==> config.mk <==
export PLATFORM = ihp-sg13g2
export DESIGN_NAME = sprite_grid_mover
export DESIGN_NICKNAME = d
export VERILOG_FILES = /design/src/rtl/sprite_pkg.sv /design/src/rtl/grid_snap_step.sv /design/src/rtl/sprite_grid_mover.sv
export SDC_FILE = /design/constraint.sdc
export NUM_CORES = 1
export LEC_CHECK = 0
export ABC_AREA = 1
export CORE_MARGIN = 18
export CORE_UTILIZATION = 57
export DETAILED_ROUTE_END_ITERATION = 8
export DONT_BUFFER_PORTS = 1
export PLACE_DENSITY = 0.76
export SYNTH_ARGS = -nofsm -noshare
export SYNTH_HDL_FRONTEND = slang
export SYNTH_HIERARCHICAL = 1
export SYNTH_SLANG_ARGS = --single-unit
==> constraint.sdc <==
create_clock -name clk -period 9.7 [get_ports clk]
set_input_delay 0.97 -clock clk [delete_from_list [all_inputs] [get_ports clk]]
set_output_delay 0.97 -clock clk [all_outputs]
set_load 0.005 [all_outputs]
==> src/rtl/sprite_pkg.sv <==
// Shared types and fixed-point helpers for the sprite grid mover.
package sprite_pkg;

  typedef enum logic [1:0] {UP = 2'd0, RIGHT = 2'd1, DOWN = 2'd2, LEFT = 2'd3} dir_t;
  typedef enum logic [1:0] {ALIVE = 2'd0, DYING = 2'd1, RESPAWN = 2'd2, GAME_OVER = 2'd3} mover_state_t;

  localparam int CNT_W = 16;

  // Non-negative offset of a fixed-point coordinate inside its tile.
  function automatic logic signed [31:0] tile_offset(input logic signed [31:0] pos, input int shift);
    logic signed [31:0] mask;
    mask = (32'sd1 <<< shift) - 32'sd1;
    return pos & mask;
  endfunction

  function automatic logic signed [31:0] clamp_s32(input logic signed [31:0] v,
                                                   input logic signed [31:0] lo,
                                                   input logic signed [31:0] hi);
    if (v < lo) return lo;
    if (v > hi) return hi;
    return v;
  endfunction

  // Current heading keeps priority while held; otherwise lowest set bit wins.
  function automatic dir_t resolve_dir(input logic [3:0] req, input dir_t cur);
    if (req[cur]) return cur;
    if (req[0]) return UP;
    if (req[1]) return RIGHT;
    if (req[2]) return DOWN;
    return LEFT;
  endfunction

endpackage

==> src/rtl/grid_snap_step.sv <==
// One frame of grid motion: straight move when the cross axis is on a grid
// line, otherwise a snap of the cross axis toward the nearest line.
module grid_snap_step
  import sprite_pkg::*;
#(
  parameter int X_MIN     = 15,
  parameter int X_MAX     = 562,
  parameter int Y_MIN     = 160,
  parameter int Y_MAX     = 442,
  parameter int TILE_LOG2 = 5,
  parameter int FRAC_BITS = 6,
  parameter int SPEED     = 100,
  parameter int POS_W     = 11
) (
  input  logic signed [POS_W+FRAC_BITS-1:0] pos_x,
  input  logic signed [POS_W+FRAC_BITS-1:0] pos_y,
  input  logic                              req_valid,
  input  dir_t                              req_dir,
  input  logic [3:0]                        blocked,
  output logic signed [POS_W+FRAC_BITS-1:0] next_x,
  output logic signed [POS_W+FRAC_BITS-1:0] next_y,
  output logic                              turn
);

  localparam int PW      = POS_W + FRAC_BITS;
  localparam int TILE_FX = 1 << (TILE_LOG2 + FRAC_BITS);
  localparam int HALF_FX = TILE_FX / 2;
  localparam int X_LO    = X_MIN * (1 << FRAC_BITS);
  localparam int X_HI    = X_MAX * (1 << FRAC_BITS);
  localparam int Y_LO    = Y_MIN * (1 << FRAC_BITS);
  localparam int Y_HI    = Y_MAX * (1 << FRAC_BITS);

  logic              horiz;
  logic signed [31:0] main_pos, perp_pos, main_new, perp_new, off, step, nx, ny;

  always_comb begin
    horiz    = (req_dir == RIGHT) || (req_dir == LEFT);
    main_pos = horiz ? 32'(pos_x) : 32'(pos_y);
    perp_pos = horiz ? 32'(pos_y) : 32'(pos_x);
    off      = tile_offset(perp_pos, TILE_LOG2 + FRAC_BITS);
    main_new = main_pos;
    perp_new = perp_pos;
    step     = '0;
    turn     = 1'b0;
    if (req_valid) begin
      if (off == 32'sd0) begin
        turn = 1'b1;
        if (!blocked[req_dir])
          main_new = (req_dir == RIGHT || req_dir == DOWN) ? main_pos + SPEED : main_pos - SPEED;
      end else if (off < HALF_FX) begin
        // Step is capped by the remaining distance so the snap never overshoots.
        step     = (off < SPEED) ? off : SPEED;
        perp_new = perp_pos - step;
      end else begin
        step     = (TILE_FX - off < SPEED) ? TILE_FX - off : SPEED;
        perp_new = perp_pos + step;
      end
    end
    nx     = horiz ? main_new : perp_new;
    ny     = horiz ? perp_new : main_new;
    next_x = PW'(clamp_s32(nx, X_LO, X_HI));
    next_y = PW'(clamp_s32(ny, Y_LO, Y_HI));
  end

endmodule

==> src/rtl/sprite_grid_mover.sv <==
// Per-frame sprite mover on a tile grid with turn assist, wall mask and a
// lives / death / respawn / game-over state machine.
module sprite_grid_mover
  import sprite_pkg::*;
#(
  parameter int INITIAL_X     = 240,
  parameter int INITIAL_Y     = 448,
  parameter int X_MIN         = 15,
  parameter int X_MAX         = 562,
  parameter int Y_MIN         = 160,
  parameter int Y_MAX         = 442,
  parameter int TILE_LOG2     = 5,
  parameter int FRAC_BITS     = 6,
  parameter int SPEED         = 100,
  parameter int POS_W         = 11,
  parameter int LIVES         = 3,
  parameter int DEATH_FRAMES  = 256,
  parameter int INVULN_FRAMES = 64
) (
  input  logic                    clk,
  input  logic                    resetN,
  input  logic                    startOfFrame,
  input  logic [3:0]              dir_req,
  input  logic [3:0]              blocked,
  input  logic                    kill,
  input  logic                    restart,
  output logic signed [POS_W-1:0] topLeftX,
  output logic signed [POS_W-1:0] topLeftY,
  output logic [1:0]              player_direction,
  output logic [2:0]              image,
  output logic                    player_awake,
  output logic                    invulnerable,
  output logic [2:0]              lives_left,
  output logic                    game_over
);

  localparam int PW = POS_W + FRAC_BITS;
  localparam logic signed [PW-1:0] INIT_X_FX = PW'(INITIAL_X * (1 << FRAC_BITS));
  localparam logic signed [PW-1:0] INIT_Y_FX = PW'(INITIAL_Y * (1 << FRAC_BITS));

  mover_state_t        state_reg, state_next;
  logic signed [PW-1:0] pos_x_reg, pos_x_next, pos_y_reg, pos_y_next, snap_x, snap_y;
  dir_t                dir_reg, dir_next, req_dir;
  logic [2:0]          lives_reg, lives_next, move_cnt_reg, move_cnt_next, image_reg, image_next;
  logic [CNT_W-1:0]    cnt_reg, cnt_next;
  logic                kill_pend_reg, kill_pend_next;
  logic                awake_reg, awake_next, invuln_reg, invuln_next, over_reg, over_next;
  logic                req_valid, snap_turn, do_motion;

  assign req_valid = |dir_req;
  assign req_dir   = resolve_dir(dir_req, dir_reg);

  grid_snap_step #(
    .X_MIN(X_MIN), .X_MAX(X_MAX), .Y_MIN(Y_MIN), .Y_MAX(Y_MAX),
    .TILE_LOG2(TILE_LOG2), .FRAC_BITS(FRAC_BITS), .SPEED(SPEED), .POS_W(POS_W)
  ) u_step (
    .pos_x(pos_x_reg), .pos_y(pos_y_reg), .req_valid(req_valid), .req_dir(req_dir),
    .blocked(blocked), .next_x(snap_x), .next_y(snap_y), .turn(snap_turn)
  );

  always_ff @(posedge clk or negedge resetN) begin
    if (!resetN) begin
      state_reg     <= ALIVE;
      pos_x_reg     <= INIT_X_FX;
      pos_y_reg     <= INIT_Y_FX;
      dir_reg       <= LEFT;
      lives_reg     <= 3'(LIVES);
      cnt_reg       <= '0;
      move_cnt_reg  <= '0;
      kill_pend_reg <= 1'b0;
      image_reg     <= '0;
      awake_reg     <= 1'b1;
      invuln_reg    <= 1'b0;
      over_reg      <= 1'b0;
    end else begin
      state_reg     <= state_next;
      pos_x_reg     <= pos_x_next;
      pos_y_reg     <= pos_y_next;
      dir_reg       <= dir_next;
      lives_reg     <= lives_next;
      cnt_reg       <= cnt_next;
      move_cnt_reg  <= move_cnt_next;
      kill_pend_reg <= kill_pend_next;
      image_reg     <= image_next;
      awake_reg     <= awake_next;
      invuln_reg    <= invuln_next;
      over_reg      <= over_next;
    end
  end

  always_comb begin
    state_next     = state_reg;
    pos_x_next     = pos_x_reg;
    pos_y_next     = pos_y_reg;
    dir_next       = dir_reg;
    lives_next     = lives_reg;
    cnt_next       = cnt_reg;
    move_cnt_next  = move_cnt_reg;
    image_next     = image_reg;
    do_motion      = 1'b0;
    kill_pend_next = (state_reg == ALIVE) ? (kill_pend_reg | kill) : 1'b0;

    unique case (state_reg)
      ALIVE: if (startOfFrame) begin
        kill_pend_next = 1'b0;
        // A kill pending at the frame boundary wins over that frame's motion.
        if (kill_pend_reg || kill) begin
          state_next = DYING;
          cnt_next   = '0;
        end else begin
          do_motion = 1'b1;
        end
      end
      DYING: if (startOfFrame) begin
        if (cnt_reg == CNT_W'(DEATH_FRAMES - 1)) begin
          cnt_next = '0;
          if (lives_reg > 3'd1) begin
            lives_next = lives_reg - 3'd1;
            state_next = RESPAWN;
            pos_x_next = INIT_X_FX;
            pos_y_next = INIT_Y_FX;
          end else begin
            lives_next = '0;
            state_next = GAME_OVER;
          end
        end else begin
          cnt_next = cnt_reg + CNT_W'(1);
        end
      end
      RESPAWN: if (startOfFrame) begin
        do_motion = 1'b1;
        if (cnt_reg == CNT_W'(INVULN_FRAMES - 1)) begin
          state_next = ALIVE;
          cnt_next   = '0;
        end else begin
          cnt_next = cnt_reg + CNT_W'(1);
        end
      end
      GAME_OVER: if (restart) begin
        state_next    = ALIVE;
        lives_next    = 3'(LIVES);
        pos_x_next    = INIT_X_FX;
        pos_y_next    = INIT_Y_FX;
        dir_next      = LEFT;
        cnt_next      = '0;
        move_cnt_next = '0;
        image_next    = '0;
      end
      default: ;
    endcase

    if (do_motion) begin
      pos_x_next = snap_x;
      pos_y_next = snap_y;
      if (snap_turn) dir_next = req_dir;
      if (req_valid) move_cnt_next = move_cnt_reg + 3'd1;
    end

    unique case (state_next)
      ALIVE:   if (do_motion) image_next = req_valid ? move_cnt_next : 3'd0;
      DYING:   image_next = (cnt_next > CNT_W'(255)) ? 3'd7 : cnt_next[7:5];
      RESPAWN: image_next = cnt_next[2:0];
      default: image_next = 3'd7;
    endcase

    awake_next  = (state_next == ALIVE) || (state_next == RESPAWN);
    invuln_next = (state_next == RESPAWN);
    over_next   = (state_next == GAME_OVER);
  end

  assign topLeftX         = pos_x_reg[PW-1:FRAC_BITS];
  assign topLeftY         = pos_y_reg[PW-1:FRAC_BITS];
  assign player_direction = dir_reg;
  assign image            = image_reg;
  assign player_awake     = awake_reg;
  assign invulnerable     = invuln_reg;
  assign lives_left       = lives_reg;
  assign game_over        = over_reg;

endmodule

==> results.json, run 1 <==
{
  "grt_overflow_total": 0,
  "fin_nets": 1055,
  "num_vias": 6394,
  "yosys_warnings": 4,
  "synth_comb_area_leader": "simple AND/OR/NAND/NOR gates",
  "boundaryPins": 46,
  "arrival_ns": 4.97,
  "drv_fanout": 1,
  "dr_wl_metal3_mm": 9.98,
  "first_pass_iters": 5,
  "status": "finished with violations",
  "yosys.cell_types.count": 34,
  "netlist_instances": 1039,
  "final_common_cell": "nand2_1",
  "hold_viol_final": 0,
  "synthMuxAreaShare_pct": 0.465,
  "drc": 0,
  "fmax_ghz": 0.208,
  "port_buffers": 0,
  "clk_latency_ns": 0.29,
  "avgViaCountPerCell": 6.07,
  "ant_nets": 0,
  "cts_made_buffers": 17,
  "postCtsHoldBufs": 0,
  "fp-row-count": 37,
  "wl_metal4_mm": 1.05,
  "tns_ns": 0,
  "synthSimpleGateAreaFrac_pct": 38.2,
  "slowest_delay_ns": 0.27,
  "clkSlewWorstSetupHoldPaths_ns": 0.03,
  "drt-total-wl_mm": 23.1,
  "syn-cell-area_sq_mm": 0.0117,
  "max-clock-path-buffers": 2,
  "drive_above_1_share_pct": 10.6,
  "clkSinkCount": 67,
  "drt-metal2-wl_mm": 12.1,
  "grt_pass1_vias": 6145,
  "start_util_pct": 58.7,
  "critPathMostFrequentCell": "nand2_1",
  "rsz0062_at_grt": "false",
  "grt_pass1_wl_mm": 37.8,
  "final_cell_mix": "nand2_1 (209), inv_1 (152), nor2_1 (107)",
  "synth_compound_area_share_pct": 15.3,
  "relSlewSlack_pct": 84.4,
  "cts_tree": "built",
  "yosysSeqAreaShare_pct": 28.1,
  "dp_hpwl_mm": 18.2,
  "n_antenna_cell": 0,
  "hold_depth": 2,
  "synth-xor-area-share_pct": 5.21,
  "gp_routability_congestion": 0.502,
  "cts_resized": 0,
  "finalMaxSlewViolations": 0,
  "clockRootBuffer": "buf_8",
  "critPathKind": "primary input to register",
  "failed_checks": "max-fanout violations",
  "finalSetupViolCount": 0,
  "maxCapViolations": 0,
  "post-route-period-util_pct": 49.6,
  "die_area_sq_mm": 0.0321,
  "period_minus_slack_ns": 4.81,
  "antenna_found_initial": 0,
  "track_usage_pct": 10.1,
  "holdCritPathClass": "register to register",
  "grt_max_degree": 68,
  "critPathMaxFanout": 8,
  "slowest_stage": "o21ai_1",
  "end_kind": "register",
  "cp-start-kind": "primary input",
  "drtIter0Drc": 472,
  "ff2ff_path_depth": 37,
  "finClkSkew_ns": 0.00699,
  "fp.dieW_um": 179,
  "tap_cells": 0,
  "core_area_sq_mm": 0.0199,
  "die_h_um": 179,
  "area_growth_pct": 4.17,
  "synth_area_per_cell_sq_um": 11.3,
  "cp_data_required_time_ns": 9.86,
  "ys_ff_latch": 67,
  "cts_max_level": 4,
  "cts_setup_buffers": 0,
  "tightest_slew_ns": 0.390,
  "wire_per_inst_um": 21.9
}
==> logic make-up after synthesis <==
| kind of cell | after synthesis |
|---|---|
| mux | 3 |
| flops | 67 |
| buf+inv | 207 |
| other cells | 1 |
| simple gates | 532 |
| compound gates | 187 |
| xor+xnor | 42 |
==> layer usage <==
| metal | track usage, % | vias up | part of all wire, % |
|---|---|---|---|
| Metal5 | 0 | - | 0.043 |
| Metal3 | 15.4 | 194 | 43 |
| Metal2 | 26.0 | 2892 | 52 |
| Metal4 | 0.155 | 2 | 4.6 |
| Metal1 | - | 3306 | - |
==> per-stage QoR <==
stage	instances	utilization [%]	worst slack, ns	hold slack, ns	area (sq um)
2_1_floorplan	1041	-	5.91	0.276	11700
3_3_place_gp	1023	57.0	4.75	0.288	11400
3_5_place_dp	1023	57.0	4.71	0.292	11400
4_1_cts	1053	61.1	4.99	0.301	12200
5_1_grt	1053	61.1	4.48	0.329	12200
6_report	1053	61.1	4.89	0.299	12200
==> critical path: cells and delay by family <==
kind,cells,cell delay [ns]
compound gates,6,0.72
buf+inv,8,1.36
simple gates,23,1.91
==> worst paths after layout <==
check                      slack (ns)           startpoint      endpoint
min reg2reg                      0.30         pos_x_reg[4]  pos_x_reg[4]
min in group asynchronous        0.78               resetN   cnt_reg[12]
max reg2reg                      5.32  player_direction[0]  pos_y_reg[1]
max in group asynchronous        8.87               resetN  pos_y_reg[8]
min                              0.30         pos_x_reg[4]  pos_x_reg[4]
max                              4.89           dir_req[3]  pos_y_reg[1]
==> layout make-up <==
class                      count  area [sq um]
sequential                    67          3280
multi-input combinational    764          6930
clock inverter                13          70.8
timing repair buffer          43           312
fill                        1120          7750
clock buffer                  17           749
inverter                     146           822
tie                            3          21.8
==> Yosys cell counts <==
cell        n  area share (%)
nand3_1    55             4.3
buf_2       9            0.70
inv_2       5            0.31
buf_8       3            0.61
buf_1      41             2.5
nand2b_1   25             1.9
nor2_1    107             6.6
xnor2_1    32             4.0
o21ai_1   103             8.0
mux2_1      3            0.47
nor2_2     22             2.0
inv_8       1            0.16
nand2_2    44             4.1
and2_1      8            0.62
xor2_1     10             1.2
a21oi_1    60             4.7
a22oi_1     6            0.56
nor2b_1    20             1.6
nor3_2      1            0.14
nand3b_1    7            0.76
tielo       1           0.062
a221oi_1    2            0.25
dfrbpq_1   67              28
nor2b_2    11             1.2
inv_4       1           0.093
a21o_1      8            0.87
buf_4       5            0.62
nand2b_2    2            0.25
nor3_1     13             1.0
nand2_1   209              13
a21oi_2     8            0.99
inv_1     139             6.5
nand4_1     8            0.74
buf_16      3             1.2
Power of run 1 is not shown: default switching activity piles up to over one toggle a cycle in this logic, so the estimate is an artifact.
==> run 2: changes to the inputs <==
- PLACE_DENSITY: 0.76 -> 0.79
- clock period: 9.7 -> 4.4 ns (I/O delays scaled with it)
==> run 2 against run 1 <==
The run still ends with max-fanout violations unresolved. Largest cell class unchanged. Clock-buffer cell count is the same. Sequential share of layout area decreased by 0.076 points. Critical path depth shrank 5. Critical endpoint is now pos_x_reg[3]. Highest routed layer is now Metal4.
==> results.json, run 2 (synthesized netlist as in run 1, its figures left out) <==
{
  "finalSetupViolCount": 0,
  "postCtsHoldBufs": 0,
  "post-route-period-util_pct": 90.3,
  "port_buffers": 0,
  "grt_overflow_total": 0,
  "grt_pass1_wl_mm": 36.6,
  "critPathKind": "register to register",
  "period_minus_slack_ns": 3.97,
  "start_util_pct": 58.7,
  "fmax_ghz": 0.252,
  "ff2ff_path_depth": 32,
  "seqCellArea_sq_mm": 0.00328,
  "clockRootBuffer": "buf_8",
  "final_area_sq_mm": 0.0122,
  "n_antenna_cell": 0,
  "slowest_delay_ns": 0.20,
  "wl_metal4_um": 871,
  "fin_nets": 1059,
  "cts_setup_buffers": 0,
  "gp_routability_congestion": 0.505,
  "grt_pass1_vias": 6086,
  "wire_per_inst_um": 21.2,
  "finalMaxSlewViolations": 0,
  "clk_latency_ns": 0.29,
  "drt-metal2-wl_mm": 11.7,
  "cts_max_level": 4,
  "tns_ns": 0,
  "failed_checks": "max-fanout violations",
  "num-fill-cells": 1171,
  "cts_resized": 0,
  "clkSinkCount": 67,
  "boundaryPins": 46,
  "die_h_um": 179,
  "dr_wl_metal3_mm": 9.81,
  "drt-total-wl_mm": 22.4,
  "critPathMaxFanout": 8,
  "status": "finished with violations",
  "clkSlewWorstSetupHoldPaths_ns": 0.03,
  "multi_input_area_sq_mm": 0.00693,
  "drv_fanout": 1,
  "cp_data_required_time_ns": 4.56,
  "core_area_sq_mm": 0.0199,
  "arrival_ns": 4.14,
  "hold_viol_final": 0,
  "place_area_sq_mm": 0.0114,
  "area_growth_pct": 4.47,
  "avgViaCountPerCell": 5.96,
  "relSlewSlack_pct": 84.1,
  "drtIter0Drc": 361,
  "finClkSkew_ns": 0.00449,
  "cts_made_buffers": 17,
  "final_common_cell": "nand2_1",
  "first_pass_iters": 4,
  "max-clock-path-buffers": 2,
  "track_usage_pct": 9.77,
  "fp.dieW_um": 179,
  "cts_tree": "built",
  "final_cell_mix": "nand2_1 (208), inv_1 (152), nor2_1 (107)",
  "die_area_sq_mm": 0.0321,
  "ant_nets": 0,
  "cp-start-kind": "register",
  "dp_hpwl_mm": 17.5,
  "tightest_slew_ns": 0.398,
  "drc": 0,
  "end_kind": "register",
  "maxCapViolations": 0,
  "slowest_stage": "nand2_2",
  "grt_max_degree": 68,
  "holdWs_ns": 0.246,
  "antenna_found_initial": 0,
  "rsz0062_at_grt": "false",
  "drive_above_1_share_pct": 10.8,
  "holdCritPathClass": "primary input to asynchronous set/reset pin",
  "num_vias": 6298,
  "tap_cells": 0,
  "fp-row-count": 37
}
-- run 2: layout make-up --
class                      count  area share, %
clock inverter                13          0.579
timing repair buffer          47           2.81
multi-input combinational    764           56.7
clock buffer                  17           6.13
tie                            3          0.178
inverter                     146           6.73
sequential                    67           26.9
-- run 2: critical path, delay by kind of cell (launching register included) --
family | cells | cell delay [ns]
compound gates | 8 | 0.88
xor+xnor | 2 | 0.33
buf+inv | 5 | 0.74
flops | 1 | 0.16
simple gates | 17 | 1.71
-- run 2: metrics by stage --
stage          std cells  setup slack (ns)  utilization (%)
2_1_floorplan       1041              1.14                -
6_report            1057             0.426             61.3
5_1_grt             1057            0.0319             61.3
3_5_place_dp        1027             0.189             57.1
3_3_place_gp        1027             0.293             57.1
4_1_cts             1057             0.372             61.3
-- run 2: path summary, 6_finish.rpt --
| kind | from | end | slack (ns) |
|---|---|---|---|
| worst max-delay path | player_direction[0] | pos_x_reg[3] | 0.43 |
| worst min-delay path | resetN | cnt_reg[15] | 0.25 |
| worst max register to register | player_direction[0] | pos_x_reg[3] | 0.43 |
| worst min register to register | pos_y_reg[1] | pos_y_reg[1] | 0.29 |
| max in group asynchronous | resetN | pos_y_reg[10] | 4.10 |
| min in group clk | startOfFrame | cnt_reg[0] | 0.28 |
-- run 2: per-layer routing --
metal   part of all wire (%)  vias up  GRT usage [%]
Metal2                    52     2816           24.9
Metal5                     0        -              0
Metal4                   3.9        0          0.141
Metal3                    44      166           15.1
Metal1                     -     3316              -
Power of run 2 is left out for the same reason.
==> run 3: changes to the inputs <==
- CORE_MARGIN: 18 -> not set
==> run 3 against run 2 <==
The flow still finishes with violations (max-fanout violations). Flip-flop and latch count stayed put. Final area barely moved. Worst setup slack improved by 0.095 ns. Largest cell class unchanged.
==> results.json, run 3 (synthesized netlist as in run 1, its figures left out) <==
{
  "cts_max_level": 4,
  "max-clock-path-buffers": 2,
  "grt_overflow_total": 0,
  "critPathMostFrequentCell": "nand2_2",
  "tns_ns": 0,
  "fp-row-count": 37,
  "critPathKind": "register to register",
  "wire_per_inst_um": 21.1,
  "clk_latency_ns": 0.30,
  "die_h_um": 178,
  "final_area_sq_mm": 0.0122,
  "num-fill-cells": 1127,
  "slowest_delay_ns": 0.30,
  "dp_hpwl_mm": 17.7,
  "gp_routability_congestion": 0.496,
  "finClkSkew_ns": 0.0103,
  "avgViaCountPerCell": 5.92,
  "ant_nets": 0,
  "place_area_sq_mm": 0.0114,
  "n_antenna_cell": 0,
  "grt_pass1_vias": 6129,
  "holdCritPathClass": "primary input to asynchronous set/reset pin",
  "cts_tree": "built",
  "end_kind": "register",
  "finalSetupViolCount": 0,
  "clockRootBuffer": "buf_8",
  "track_usage_pct": 9.86,
  "finalMaxSlewViolations": 0,
  "die_area_sq_mm": 0.0318,
  "drtIter0Drc": 350,
  "drive_above_1_share_pct": 11.0,
  "num_vias": 6261,
  "grt_max_degree": 68,
  "hold_viol_final": 0,
  "relSlewSlack_pct": 84.5,
  "period_minus_slack_ns": 3.88,
  "drc": 0,
  "cts_made_buffers": 17,
  "fp.dieW_um": 178,
  "first_pass_iters": 5,
  "post-route-period-util_pct": 88.1,
  "drt-total-wl_mm": 22.3,
  "tap_cells": 0,
  "cp-start-kind": "register",
  "final_cell_mix": "nand2_1 (208), inv_1 (152), nor2_1 (107)",
  "postCtsHoldBufs": 0,
  "slowest_stage": "o21ai_1",
  "status": "finished with violations",
  "start_util_pct": 58.7,
  "cp_data_required_time_ns": 4.56,
  "maxCapViolations": 0,
  "grt_pass1_wl_mm": 36.8,
  "rsz0062_at_grt": "false",
  "fmax_ghz": 0.258,
  "drv_fanout": 1,
  "clkSinkCount": 67,
  "boundaryPins": 46,
  "fin_nets": 1059,
  "clkSlewWorstSetupHoldPaths_ns": 0.03,
  "area_growth_pct": 4.50,
  "tightest_slew_ns": 0.388,
  "failed_checks": "max-fanout violations",
  "arrival_ns": 4.04,
  "antenna_found_initial": 0,
  "critPathMaxFanout": 8,
  "final_common_cell": "nand2_1",
  "port_buffers": 0,
  "core_area_sq_mm": 0.0199
}
[run 3: cell types whose count changed in the layout (fill, tap and decap cells not counted)]
cell   delta
buf_1     -2
buf_2     +2
[run 3: final timing paths]
kind	slack [ns]	start	end	cells after the start
min in group clk	0.27	startOfFrame	cnt_reg[0]	2
hold / removal	0.24	resetN	cnt_reg[14]	0
hold reg to reg	0.30	pos_x_reg[5]	pos_x_reg[5]	2
setup / recovery	0.52	player_direction[0]	pos_y_reg[0]	36
setup reg to reg	0.52	player_direction[0]	pos_y_reg[0]	36
max in group asynchronous	4.11	resetN	pos_y_reg[8]	0
[run 3: what timing repair did]
item | in CTS | in global routing
gates resized for setup | 0 | 1
setup endpoints to repair | 0 | 11
setup buffers | 0 | 0
hold endpoints to repair | 0 | 0
[run 3: metrics by stage]
| stage | instances | worst slack (ns) | hold slack [ns] | utilization (%) |
|---|---|---|---|---|
| finish | 1057 | 0.521 | 0.244 | 61.3 |
| global route | 1057 | 0.0759 | 0.236 | 61.3 |
| CTS | 1057 | 0.415 | 0.247 | 61.3 |
| detailed placement | 1027 | 0.248 | 0.290 | 57.2 |
| global placement | 1027 | 0.300 | 0.289 | 57.2 |
| floorplan | 1041 | 1.14 | 0.276 | - |
[run 3: metal layers]
| metal | global-route usage (%) | routed length (um) | vias to the layer above |
|---|---|---|---|
| Metal1 | - | - | 3307 |
| Metal2 | 24.8 | 11400 | 2789 |
| Metal3 | 15.5 | 9830 | 161 |
| Metal4 | 0.185 | 1010 | 4 |
| Metal5 | 0 | 32 | - |
[run 3: layout make-up]
type / instances / area [sq um] / area share, %
clock buffers: 17 / 749 / 6.13
clock inverters: 13 / 70.8 / 0.579
inverters: 146 / 822 / 6.73
multi-input cells: 764 / 6930 / 56.7
flip-flops and latches: 67 / 3280 / 26.9
tie cells: 3 / 21.8 / 0.178
repair buffers: 47 / 347 / 2.84
[run 3: critical path, delay by kind of cell, from the launching register on]
kind	cells	cell delay, ns
simple gates	24	1.93
buf+inv	5	0.76
compound gates	6	0.78
flops	1	0.17
xor+xnor	1	0.11
Power of run 3 is left out for the same reason.
